File: src/rtl/tx_rd_req_trigger.sv
// TX read-request trigger: pulls host-written packet data out of the current 2 MB huge page
// in MRRS/4 KB-bounded chunks, limited by TX buffer credits, and hands exhausted pages back.
module tx_rd_req_trigger #(
   parameter int unsigned BUF_AW        = 10,
   parameter int unsigned MAX_RD_QWORDS = 64,
   parameter int unsigned TIMEOUT_W     = 16
) (
   input  logic              clk,
   input  logic              reset_n,
   input  logic              huge_page_ready,
   input  logic [18:0]       host_committed_qwords,
   output logic              read_req,
   input  logic              read_req_ack,
   output logic [17:0]       read_req_offset,
   output logic [9:0]        read_req_qwords,
   input  logic              credit_return_valid,
   input  logic [BUF_AW:0]   credit_return_qwords,
   output logic              huge_page_release,
   input  logic              huge_page_release_ack
);

   localparam int unsigned OFF_W = 19;
   localparam int unsigned CW    = BUF_AW + 1;
   localparam int unsigned QW    = 10;
   localparam logic [OFF_W-1:0] PAGE_QWORDS = OFF_W'(32'd1 << 18);
   localparam logic [OFF_W-1:0] MAX_Q       = OFF_W'(MAX_RD_QWORDS);
   localparam logic [CW-1:0]    CREDIT_MAX  = CW'(32'd1 << BUF_AW);

   typedef enum logic [5:0] {
      IDLE      = 6'b000001,
      CALC      = 6'b000010,
      REQ       = 6'b000100,
      UPDATE    = 6'b001000,
      RELEASE   = 6'b010000,
      WAIT_PAGE = 6'b100000
   } state_t;

   state_t               state, state_d;
   logic [OFF_W-1:0]     rd_offset, rd_offset_d;
   logic [OFF_W-1:0]     avail, avail_d;
   logic [CW-1:0]        credits, credits_d;
   logic [TIMEOUT_W-1:0] timer, timer_d;
   logic                 read_req_d, release_d;
   logic [17:0]          offset_d;
   logic [QW-1:0]        qwords_d;
   logic [QW-1:0]        room;
   logic [OFF_W-1:0]     chunk_w;
   logic [CW:0]          credit_sum;

   // Largest legal request: MRRS, committed data, buffer space, and distance to the next 4 KB line
   always_comb begin
      room    = 10'd512 - {1'b0, rd_offset[8:0]};
      chunk_w = MAX_Q;
      if (avail < chunk_w)            chunk_w = avail;
      if (OFF_W'(credits) < chunk_w)  chunk_w = OFF_W'(credits);
      if (OFF_W'(room) < chunk_w)     chunk_w = OFF_W'(room);
   end

   // Returns and UPDATE consumption combine in one cycle; an extra bit keeps the sum exact before clamping
   always_comb begin
      credit_sum = {1'b0, credits};
      if (credit_return_valid) credit_sum = credit_sum + {1'b0, credit_return_qwords};
      if (state == UPDATE)     credit_sum = credit_sum - (CW+1)'(read_req_qwords);
      credits_d = (credit_sum > {1'b0, CREDIT_MAX}) ? CREDIT_MAX : credit_sum[CW-1:0];
   end

   always_comb begin
      state_d     = state;
      rd_offset_d = rd_offset;
      timer_d     = '0;
      read_req_d  = read_req;
      offset_d    = read_req_offset;
      qwords_d    = read_req_qwords;
      release_d   = huge_page_release;
      case (state)
         IDLE: begin
            if (huge_page_ready) begin
               if (rd_offset == PAGE_QWORDS) begin
                  state_d   = RELEASE;
                  release_d = 1'b1;
               end else if (chunk_w == MAX_Q ||
                            (chunk_w == OFF_W'(room) && chunk_w != '0)) begin
                  state_d = CALC;
               end else if (chunk_w != '0 && timer == '1) begin
                  state_d = CALC;
               end else if (chunk_w != '0) begin
                  timer_d = timer + TIMEOUT_W'(1);
               end
            end
         end
         CALC: begin
            read_req_d = 1'b1;
            offset_d   = rd_offset[17:0];
            qwords_d   = QW'(chunk_w);
            state_d    = REQ;
         end
         REQ: begin
            if (read_req_ack) begin
               read_req_d = 1'b0;
               state_d    = UPDATE;
            end
         end
         UPDATE: begin
            rd_offset_d = rd_offset + OFF_W'(read_req_qwords);
            state_d     = IDLE;
         end
         RELEASE: begin
            if (huge_page_release_ack) begin
               release_d   = 1'b0;
               rd_offset_d = '0;
               state_d     = WAIT_PAGE;
            end
         end
         WAIT_PAGE: state_d = IDLE;
         default:   state_d = IDLE;
      endcase
      // Built from the next offset so IDLE never acts on a pre-UPDATE value
      avail_d = (host_committed_qwords >= rd_offset_d) ? host_committed_qwords - rd_offset_d : '0;
   end

   always_ff @(posedge clk or negedge reset_n) begin
      if (!reset_n) begin
         state             <= IDLE;
         rd_offset         <= '0;
         avail             <= '0;
         credits           <= CREDIT_MAX;
         timer             <= '0;
         read_req          <= 1'b0;
         read_req_offset   <= '0;
         read_req_qwords   <= '0;
         huge_page_release <= 1'b0;
      end else begin
         state             <= state_d;
         rd_offset         <= rd_offset_d;
         avail             <= avail_d;
         credits           <= credits_d;
         timer             <= timer_d;
         read_req          <= read_req_d;
         read_req_offset   <= offset_d;
         read_req_qwords   <= qwords_d;
         huge_page_release <= release_d;
      end
   end

endmodule

File: config.mk
export PLATFORM = asap7
export DESIGN_NAME = tx_rd_req_trigger
export DESIGN_NICKNAME = d
export VERILOG_FILES = /design/src/rtl/tx_rd_req_trigger.sv
export SDC_FILE = /design/constraint.sdc
export NUM_CORES = 1
export LEC_CHECK = 0
export ABC_AREA = 1
export BUFFER_PORTS_ARGS = -buffer_cell BUFx2_ASAP7_75t_R
export CORE_ASPECT_RATIO = 0.6
export CORE_MARGIN = 1
export CORE_UTILIZATION = 29
export CORNER = BC
export CTS_CLUSTER_SIZE = 10
export DETAILED_ROUTE_END_ITERATION = 8
export SETUP_SLACK_MARGIN = 10.0
export SYNTH_ARGS = -nofsm -noshare
export SYNTH_HDL_FRONTEND = slang
export SYNTH_SLANG_ARGS = --single-unit
File: constraint.sdc
# times in ps, capacitances in fF
create_clock -name clk -period 565 [get_ports clk]
set_clock_uncertainty 20 [all_clocks]
set_input_delay 28.25 -clock clk [delete_from_list [all_inputs] [get_ports clk]]
set_output_delay 28.25 -clock clk [all_outputs]
set_load 1 [all_outputs]
==> impl_metrics.yaml, run 1 <==
route:
  drt_first_pass_iters: 4
  route.antenna.remaining_nets: 0
  drtIter0Drc: 160
  post-route-drc-count: 0
  detailroute.via_count: 8571
  routed_wire_length_per_instance_um: 2.02
  via_per_inst: 6.45
  route.final.wire_length_um: 2680
floorplanning:
  die_w_um: 28.5
  pin_count: 66
  rows: 58
  chipHeight_um: 17.9
  floorplan.initialDensity: 0.295
  core_area_um2: 414
  total_die_area_um2: 511
clock_network:
  tritoncts_clock_tree: "done"
  cts_inserted_buffers: 9
  insertion_delay_ps: 45
  cts.sinks: 98
  ctsResizeCount: 0
  number_of_h_tree_levels: 3
  clk_path_buf_depth: 2
  worst_setup_hold_path_clk_slew_ps: 17
  clk_root_buffer_cell: "BUFx8"
setup_path:
  slowest_stage: "DFFASRHQNx1"
  critPathLaunchType: "register"
  slowest_delay_ps: 45
  worst_ep_arrival_time_ps: 538
  cp_num_buf_inv: 4
  cp_data_required_time_ps: 575
  critPathTopFamily: "simple AND/OR/NAND/NOR gates"
  worstPathCellList: "AND2x2, AND5x1, NAND2x1, NAND2x1, INVx1, AO22x1, INVx1, FAx1, OA21x2, OAI21x1, NAND2x1, FAx1, INVx1, NOR3x1, OAI21x1, AO21x1, NAND2x1, FAx1, NAND2x1, OAI21x1, BUFx6f, NOR2x1"
  path_common_cell: "NAND2x1"
  crit_path_max_fanout: 12
  r2r_start: "state[3]$_DFFE_PN0P_"
  worstSetupEndpointType: "register"
  crit_type: "register to register"
  crit_start: "state[3]$_DFFE_PN0P_"
place:
  hpwlAfterDp_um: 2220
  place.port_buffers: 62
  gp_congestion: 0.591
  post_dp_cell_area_um2: 134
grt:
  grt_pass1_wl_um: 4150
  overflow_left_after_global_routing: 0
  maximum_number_of_pins_on_one_net_before_global_route_repair: 55
  global_route.usage.total: 0.0642
  via_count_of_the_first_global_routing_pass: 7586
cells_and_area:
  area_delta_synth_final_pct: 12.6
  nNetsFinal: 1228
  proportion_of_layout_cells_with_a_drive_suffix_above_1: 0.225
  n_fill_cell: 1992
  final_cell_area_um2: 138
  antenna-diode-count: 0
sta:
  slew_headroom: 0.445
  min_period_over_period: 0.935
  setup-violations-final: 0
  fin_setup_tns_ps: 0
  worst_case_hold_slack_ps: -2.38
  drv_slew: 0
  max_freq_mhz: 1890
  fin_crit_ps: 528
  slew_worst_pin_ps: 178
  hold_violations_final: 4
  setup_repair_after_global_routing_missed_its_margin: "no"
synthesis:
  synth_top_flop_cell: "DFFASRHQNx1"
  syn_inst: 1010
  postSynth.asyncResetShare: 1.00
  yosysSeqAreaShare: 0.304
  synth_top_area_frac: 0.304
  ys_warn_count: 1
  netlist_area_um2: 122
  yosysUniqueCellTypes: 40
  netlist_top_cells_area: "DFFASRHQNx1 30%, NOR2x1 11%, NAND2x1 8.8%, INVx1 6.8%, XOR2x2 5.6%"
  synth.largest_area_cell: "DFFASRHQNx1"
  synthesis.area_per_instance_um2: 0.121
  synth-seq-cells: 98
outcome:
  result_of_the_run: "finished with violations"
  violations_in_the_final_reports: "negative hold slack"
power_and_ir_drop:
  power.total_uw: 1640
  ir_drop_uv: 4020
  power-per-cell-area_nw_per_um2: 11900
  power_leakage_uw: 0.0758
run:
  cap_violations: 0
hold_path:
  min_path_type: "primary input to async pin"
-- path summary, 6_finish.rpt --
kind / end / slack, ps / cells after the start
max: avail[11]$_DFF_PN0_ / 37 / 22
min: credits[1]$_DFF_PN0_ / -2 / 2
max reg2reg: avail[11]$_DFF_PN0_ / 37 / 22
min reg2reg: read_req$_DFFE_PN0P_ / 19 / 1
max in group asynchronous: read_req_offset[14]$_DFFE_PN0P_ / 410 / 3
min in group clk: avail[0]$_DFF_PN0_ / 0.9 / 4
-- metrics by stage --
step           std cells   util  hold WS, ps  setup WS (ps)
2_1_floorplan       1109      -        -17.5           80.9
3_3_place_gp        1303  0.323         18.2           46.8
3_5_place_dp        1303  0.323         18.5           43.7
4_1_cts             1328  0.332       0.0786           38.8
5_1_grt             1328  0.332         1.19           12.2
6_report            1328  0.332        -2.38           36.8
-- power breakdown --
part	switching [uW]	leakage [uW]	internal [uW]
registers	79.3	0.0106	307
clock network	109	0.00213	93.6
logic	618	0.0631	432
-- placed cells by master, fill, tap and decap left out, drive strengths merged --
master,instances
NAND3,17
OR4,4
AND5,4
FA,15
XOR2,43
XNOR2,19
AO22,1
DFFASRHQN,98
AO221,1
OA21,19
AND3,16
INV,196
NAND2,125
MAJ,5
OR2,6
CKINVDC,3
AOI211,1
OA22,5
AOI21,49
BUF,96
AOI22,2
TIELO,3
OAI22,3
AND2,56
TIEHI,98
NOR2,161
AO21,71
OR5,4
OAI21,50
NOR3,6
AND4,5
-- sequential cells by signal, indices dropped and copies added, names as in the netlist --
signal / count
timer: 16
huge_page_release: 1
avail: 19
read_req_offset: 18
read_req_qwords: 7
read_req: 1
credits: 11
state: 6
rd_offset: 19
-- area by class of cell --
class	count	area, um2	area share
clock buffer	10	1.81	0.0131
clock inverter	6	1.28	0.00932
inverter	193	8.51	0.0618
multi-input combinational	688	73.7	0.535
sequential	98	37.1	0.270
tap	146	4.26	0.0309
tie	101	4.42	0.0321
timing repair buffer	86	6.55	0.0475
-- Yosys cell counts (5+ instances only) --
library cell    n
MAJx2           5
FAx1           15
OA22x2          5
AND3x1         16
AND4x1          5
AO21x1         71
AOI21x1        49
NAND3x1        16
DFFASRHQNx1    98
XOR2x2         43
AND2x4         10
OAI21x1        50
INVx1         189
XNOR2x2        19
AND2x2         46
OA21x2         19
OR2x2           6
BUFx2          21
NOR2x1        157
NOR3x1          6
NAND2x1       123
-- worst register-to-register path, stage by stage (launching register included) --
cell	delay (ps)
DFFASRHQNx1	45
AND2x2	20
AND5x1	36
NAND2x1	15
NAND2x1	16
INVx1	23
AO22x1	33
INVx1	13
FAx1	23
OA21x2	20
OAI21x1	10
NAND2x1	13
FAx1	38
INVx1	23
NOR3x1	14
OAI21x1	10
AO21x1	18
NAND2x1	11
FAx1	21
NAND2x1	18
OAI21x1	27
BUFx6f	29
NOR2x1	16
-- logic make-up after synthesis --
| logic type | count (synthesis) | share of synthesized area |
|---|---|---|
| AO/OA/AOI/OAI | 202 | 0.177 |
| AND/OR/NAND/NOR | 404 | 0.314 |
| flip-flops | 98 | 0.304 |
| XOR/XNOR | 62 | 0.0813 |
| adder cells (fa/ha/maj) | 20 | 0.0304 |
| buffers and inverters | 222 | 0.0929 |
| other | 2 | 0.000715 |
-- what timing repair did --
action,4_1_cts,5_1_grt
hold buffers,9,0
endpoints found under the setup margin,0,0
hold endpoints to repair,18,0
setup buffers,0,0
-- layer usage --
layer  vias up  GRT usage  wire (um)
M7           -          0          0
M6           0          0          0
M5           0     0.0111         63
M4          58     0.0197        243
M3         424      0.108       1120
M2        4775      0.178       1250
M1        3314          -          -
No activity file was read; power rests on OpenSTA's default activity.
==> run 2, diff against run 1 <==
Settings changed: PLACE_DENSITY from default to 0.45.
==> impl_metrics.yaml, run 2 (synthesized netlist as in run 1, its figures left out) <==
outcome:
  result_of_the_run: "finished with violations"
  violations_in_the_final_reports: "negative hold slack"
grt:
  grt_pass1_wl_um: 4080
  maximum_number_of_pins_on_one_net_before_global_route_repair: 52
  global_route.usage.total: 0.0637
  via_count_of_the_first_global_routing_pass: 7448
  overflow_left_after_global_routing: 0
floorplanning:
  pin_count: 66
  core_area_um2: 414
  die_w_um: 28.5
  rows: 58
  chipHeight_um: 17.9
  floorplan.initialDensity: 0.295
  total_die_area_um2: 511
sta:
  slew_headroom: 0.290
  setup_repair_after_global_routing_missed_its_margin: "no"
  hold_violations_final: 2
  min_period_over_period: 0.918
  worst_case_hold_slack_ps: -1.36
  fin_crit_ps: 519
  setup-violations-final: 0
  max_freq_mhz: 1930
  drv_slew: 0
  slew_worst_pin_ps: 227
  fin_setup_tns_ps: 0
setup_path:
  worst_ep_arrival_time_ps: 528
  timing.reg2reg.setup_slack_ps: 46
  r2r_start: "rd_offset[0]$_DFF_PN0_"
  critPathLaunchType: "register"
  worstSetupEndpointType: "register"
  crit_path_max_fanout: 19
  r2r.worst_path.cells: 26
  cp_data_required_time_ps: 575
  worstReg2RegEnd: "avail[2]$_DFF_PN0_"
  crit_type: "register to register"
clock_network:
  cts_inserted_buffers: 9
  post_cts.repair.setup_buffers: 0
  cts.sinks: 98
  worst_setup_hold_path_clk_slew_ps: 16
  insertion_delay_ps: 46
  clk_root_buffer_cell: "BUFx8"
  tritoncts_clock_tree: "done"
  number_of_h_tree_levels: 3
  clk_path_buf_depth: 2
power_and_ir_drop:
  ir_drop_uv: 2270
  power-per-cell-area_nw_per_um2: 11900
  power.total_uw: 1620
  power_leakage_uw: 0.0750
cells_and_area:
  antenna-diode-count: 0
  largest_registers: "avail: 19 flops, rd_offset: 19 flops, read_req_offset: 18 flops"
  layout.cells.most_common: "INVx1"
  commonest_cells_after_routing_fill_and_taps_aside: "189 x INVx1, 157 x NOR2x1, 123 x NAND2x1"
  nNetsFinal: 1225
  proportion_of_layout_cells_with_a_drive_suffix_above_1: 0.222
  area_delta_synth_final_pct: 11.8
place:
  place.port_buffers: 62
  gp_congestion: 0.564
  hpwlAfterDp_um: 2170
route:
  detailroute.via_count: 8406
  post-route-drc-count: 0
  routed_wire_length_per_instance_um: 2.02
  route.final.wire_length_um: 2680
  route.antenna.remaining_nets: 0
  via_per_inst: 6.35
  drt_first_pass_iters: 4
  drtIter0Drc: 179
hold_path:
  min_path_type: "primary input to async pin"
run:
  cap_violations: 0
run 2: cell types whose count changed in the layout (fill, tap and decap cells not counted):
cell | before | now
INVx3 | 1 | 3
INVx5 | 2 | 0
BUFx2 | 71 | 75
BUFx12 | 1 | 2
INVx4 | 1 | 0
CKINVDCx6p67 | 1 | 0
CKINVDCx5p33 | 2 | 1
BUFx3 | 14 | 7
run 2: final cells by class:
type | instances | area, um2
Clock inverter | 3 | 0.467
Sequential cell | 98 | 37.1
Fill cell | 2110 | 278
Multi-Input combinational cell | 688 | 73.7
Timing Repair Buffer | 83 | 6.23
Tie cell | 101 | 4.42
Inverter | 193 | 8.51
Clock buffer | 11 | 2.04
Tap cell | 146 | 4.26
run 2: repair_timing:
item	CTS	global route
hold buffers	13	0
endpoints found under the hold margin	25	0
resized for setup	0	0
run 2: metal layers:
layer  routed length [um]  part of all wire  vias to the layer above  track usage
M7                      0                 0                        -            0
M4                    165             0.062                       67       0.0191
M6                      0                 0                        0            0
M2                   1420              0.53                     4710        0.185
M3                   1040              0.39                      323       0.0992
M5                     50             0.019                        0       0.0114
M1                      -                 -                     3306            -
run 2: worst max path at each step:
stage,start,end,slack [ps],cells past startpoint
after CTS,rd_offset[0]$_DFF_PN0_,avail[2]$_DFF_PN0_,46,26
after global routing,rd_offset[0]$_DFF_PN0_,avail[2]$_DFF_PN0_,22,26
after floorplan,state[0]$_DFFE_PN1P_,avail[17]$_DFF_PN0_,81,24
after global placement,rd_offset[0]$_DFF_PN0_,avail[2]$_DFF_PN0_,53,26
after detailed placement,rd_offset[0]$_DFF_PN0_,avail[2]$_DFF_PN0_,50,26
final,rd_offset[0]$_DFF_PN0_,avail[2]$_DFF_PN0_,46,26
run 2: power by group:
part | internal (uW) | total (uW) | switching, uW
clock | 99.4 | 196 | 96.3
sequential | 307 | 396 | 89.1
combinational | 424 | 1030 | 605
run 2: critical path, cell delays in order, from the launching register on:
cell and delay, ps:
DFFASRHQNx1 58, NOR2x1 19, INVx1 12, FAx1 25, INVx1 14, OR5x1 30, NAND2x1 12, NAND2x1 13
NOR2x1 17, NAND2x1 12, NOR2x1 16, NAND2x1 16, NOR2x1 20, NOR2x1 12, OAI21x1 17, INVx2 9
NAND2x1 18, NAND2x1 17, INVx1 15, NAND2x1 8, AO21x1 17, NAND2x1 11, FAx1 21, NAND2x1 17
OAI21x1 7, BUFx3 29, NOR2x1 13
run 2: through the flow:
step                area, um2  hold WS [ps]  cells  setup slack [ps]  utilization
floorplan                 127         -17.5   1109              80.9            -
global route              137          3.48   1323              21.6        0.330
detailed placement        133          17.5   1296              50.0        0.322
CTS                       137          2.27   1323              45.5        0.330
global placement          133          18.0   1296              52.8        0.322
finish                    137         -1.36   1323              46.1        0.330
==> run 3, diff against run 2 <==
Settings changed: CORE_UTILIZATION 29 to 62, PLACE_DENSITY 0.45 to 0.82.
==> impl_metrics.yaml, run 3 (synthesized netlist as in run 1, its figures left out) <==
setup_path:
  critPathLaunchType: "register"
  crit_path_max_fanout: 19
  cp_data_required_time_ps: 581
  slowest_stage: "DFFASRHQNx1"
  critPathTopFamily: "simple AND/OR/NAND/NOR gates"
  slowest_delay_ps: 60
  crit_type: "register to register"
  path_common_cell: "NAND2x1"
  cp_num_buf_inv: 5
  worst_ep_arrival_time_ps: 540
  worstSetupEndpointType: "register"
clock_network:
  post_cts.repair.setup_buffers: 0
  clk_root_buffer_cell: "BUFx4"
  number_of_h_tree_levels: 3
  tritoncts_clock_tree: "done"
  cts_inserted_buffers: 9
  worst_setup_hold_path_clk_slew_ps: 24
  ctsResizeCount: 0
  insertion_delay_ps: 52
  clk_path_buf_depth: 2
  cts_hold_buffers: 20
  cts.sinks: 98
sta:
  slew_headroom: 0.179
  setup_slack_ps: 40.7
  hold_violations_final: 0
  slew_worst_pin_ps: 263
  fin_crit_ps: 524
  setup-violations-final: 0
  max_freq_mhz: 1910
  min_period_over_period: 0.928
  fin_setup_tns_ps: 0
  setup_repair_after_global_routing_missed_its_margin: "no"
  drv_slew: 0
floorplanning:
  floorplan.initialDensity: 0.642
  pin_count: 66
  die_w_um: 20.1
  chipHeight_um: 12.9
  total_die_area_um2: 259
  core_area_um2: 190
  rows: 39
place:
  gp_congestion: 0.607
  placement.setup.worst_slack_ps: 53.2
  hpwlAfterDp_um: 1920
  post_dp_cell_area_um2: 131
  place.port_buffers: 62
cells_and_area:
  layout.cells.most_common: "INVx1"
  area_delta_synth_final_pct: 10.5
  largest_registers: "avail: 19 flops, rd_offset: 19 flops, read_req_offset: 18 flops"
  final_cell_area_um2: 135
  proportion_of_layout_cells_with_a_drive_suffix_above_1: 0.229
  n_fill_cell: 1085
  antenna-diode-count: 0
  nNetsFinal: 1234
  commonest_cells_after_routing_fill_and_taps_aside: "189 x INVx1, 157 x NOR2x1, 123 x NAND2x1"
route:
  post-route-drc-count: 0
  drt_first_pass_iters: 3
  route.final.wire_length_um: 2350
  routed_wire_length_per_instance_um: 1.86
  drtIter0Drc: 164
  route.antenna.remaining_nets: 0
  detailroute.via_count: 8679
  via_per_inst: 6.86
run:
  cap_violations: 0
grt:
  grt_pass1_wl_um: 3840
  global_route.usage.total: 0.114
  via_count_of_the_first_global_routing_pass: 7805
  maximum_number_of_pins_on_one_net_before_global_route_repair: 64
  overflow_left_after_global_routing: 0
outcome:
  result_of_the_run: "finished clean"
hold_path:
  min_path_type: "primary input to register"
power_and_ir_drop:
  ir_drop_uv: 3430
  power_leakage_uw: 0.0747
  power.total_uw: 1580
  power-per-cell-area_nw_per_um2: 11700
==> run 3: changes by cell type in the layout (fill, tap and decap cells not counted) <==
cell	before	now
BUFx12	2	0
BUFx2	75	84
BUFx3	7	9
BUFx4	0	9
BUFx6f	1	0
BUFx8	9	0
CKINVDCx6p67	0	2
INVx3	3	1
INVx4	0	1
INVx5	0	2
==> run 3: power breakdown <==
part / switching [uW] / total [uW] / internal [uW] / leakage [uW]
registers: 89.8 / 395 / 306 / 0.0106
clock network: 102 / 153 / 51.1 / 0.00128
logic: 600 / 1030 / 427 / 0.0628
==> run 3: per-stage QoR <==
stage	hold WS [ps]	utilization	cells
2_1_floorplan	-17.5	-	1109
3_3_place_gp	18.0	0.690	1229
3_5_place_dp	18.4	0.690	1229
4_1_cts	0.740	0.709	1265
5_1_grt	1.17	0.710	1266
6_report	1.24	0.710	1266
==> run 3: area by class of cell <==
type / count / area, um2 / area share
Timing Repair Buffer: 92 / 6.84 / 0.0506
Sequential cell: 98 / 37.1 / 0.275
Inverter: 193 / 8.51 / 0.0630
Tap cell: 78 / 2.27 / 0.0168
Multi-Input combinational cell: 688 / 73.7 / 0.545
Tie cell: 101 / 4.42 / 0.0327
Clock inverter: 6 / 1.31 / 0.00970
Clock buffer: 10 / 0.991 / 0.00733
==> run 3: path summary, 6_finish.rpt <==
check | slack (ps) | startpoint | depth (start not counted) | endpoint
setup / recovery | 41 | rd_offset[0]$_DFF_PN0_ | 26 | avail[6]$_DFF_PN0_
hold / removal | 1 | host_committed_qwords[18] | 5 | avail[18]$_DFF_PN0_
setup reg to reg | 41 | rd_offset[0]$_DFF_PN0_ | 26 | avail[6]$_DFF_PN0_
hold reg to reg | 19 | read_req$_DFFE_PN0P_ | 1 | read_req$_DFFE_PN0P_
max in group asynchronous | 390 | reset_n | 4 | rd_offset[16]$_DFF_PN0_
min in group asynchronous | 2 | reset_n | 3 | timer[9]$_DFF_PN0_
==> run 3: routing by layer <==
layer / track usage / share of wire / routed length (um)
M7: 0 / 0 / 0
M5: 0.0147 / 0.015 / 36
M6: 0 / 0 / 0
M2: 0.303 / 0.40 / 951
M3: 0.200 / 0.43 / 1000
M4: 0.0433 / 0.15 / 357
==> run 3: worst min-delay path, cell delays in order <==
cell and delay [ps]:
BUFx2 10, BUFx2 13, NAND2x1 10, XOR2x2 17
NOR2x1 7
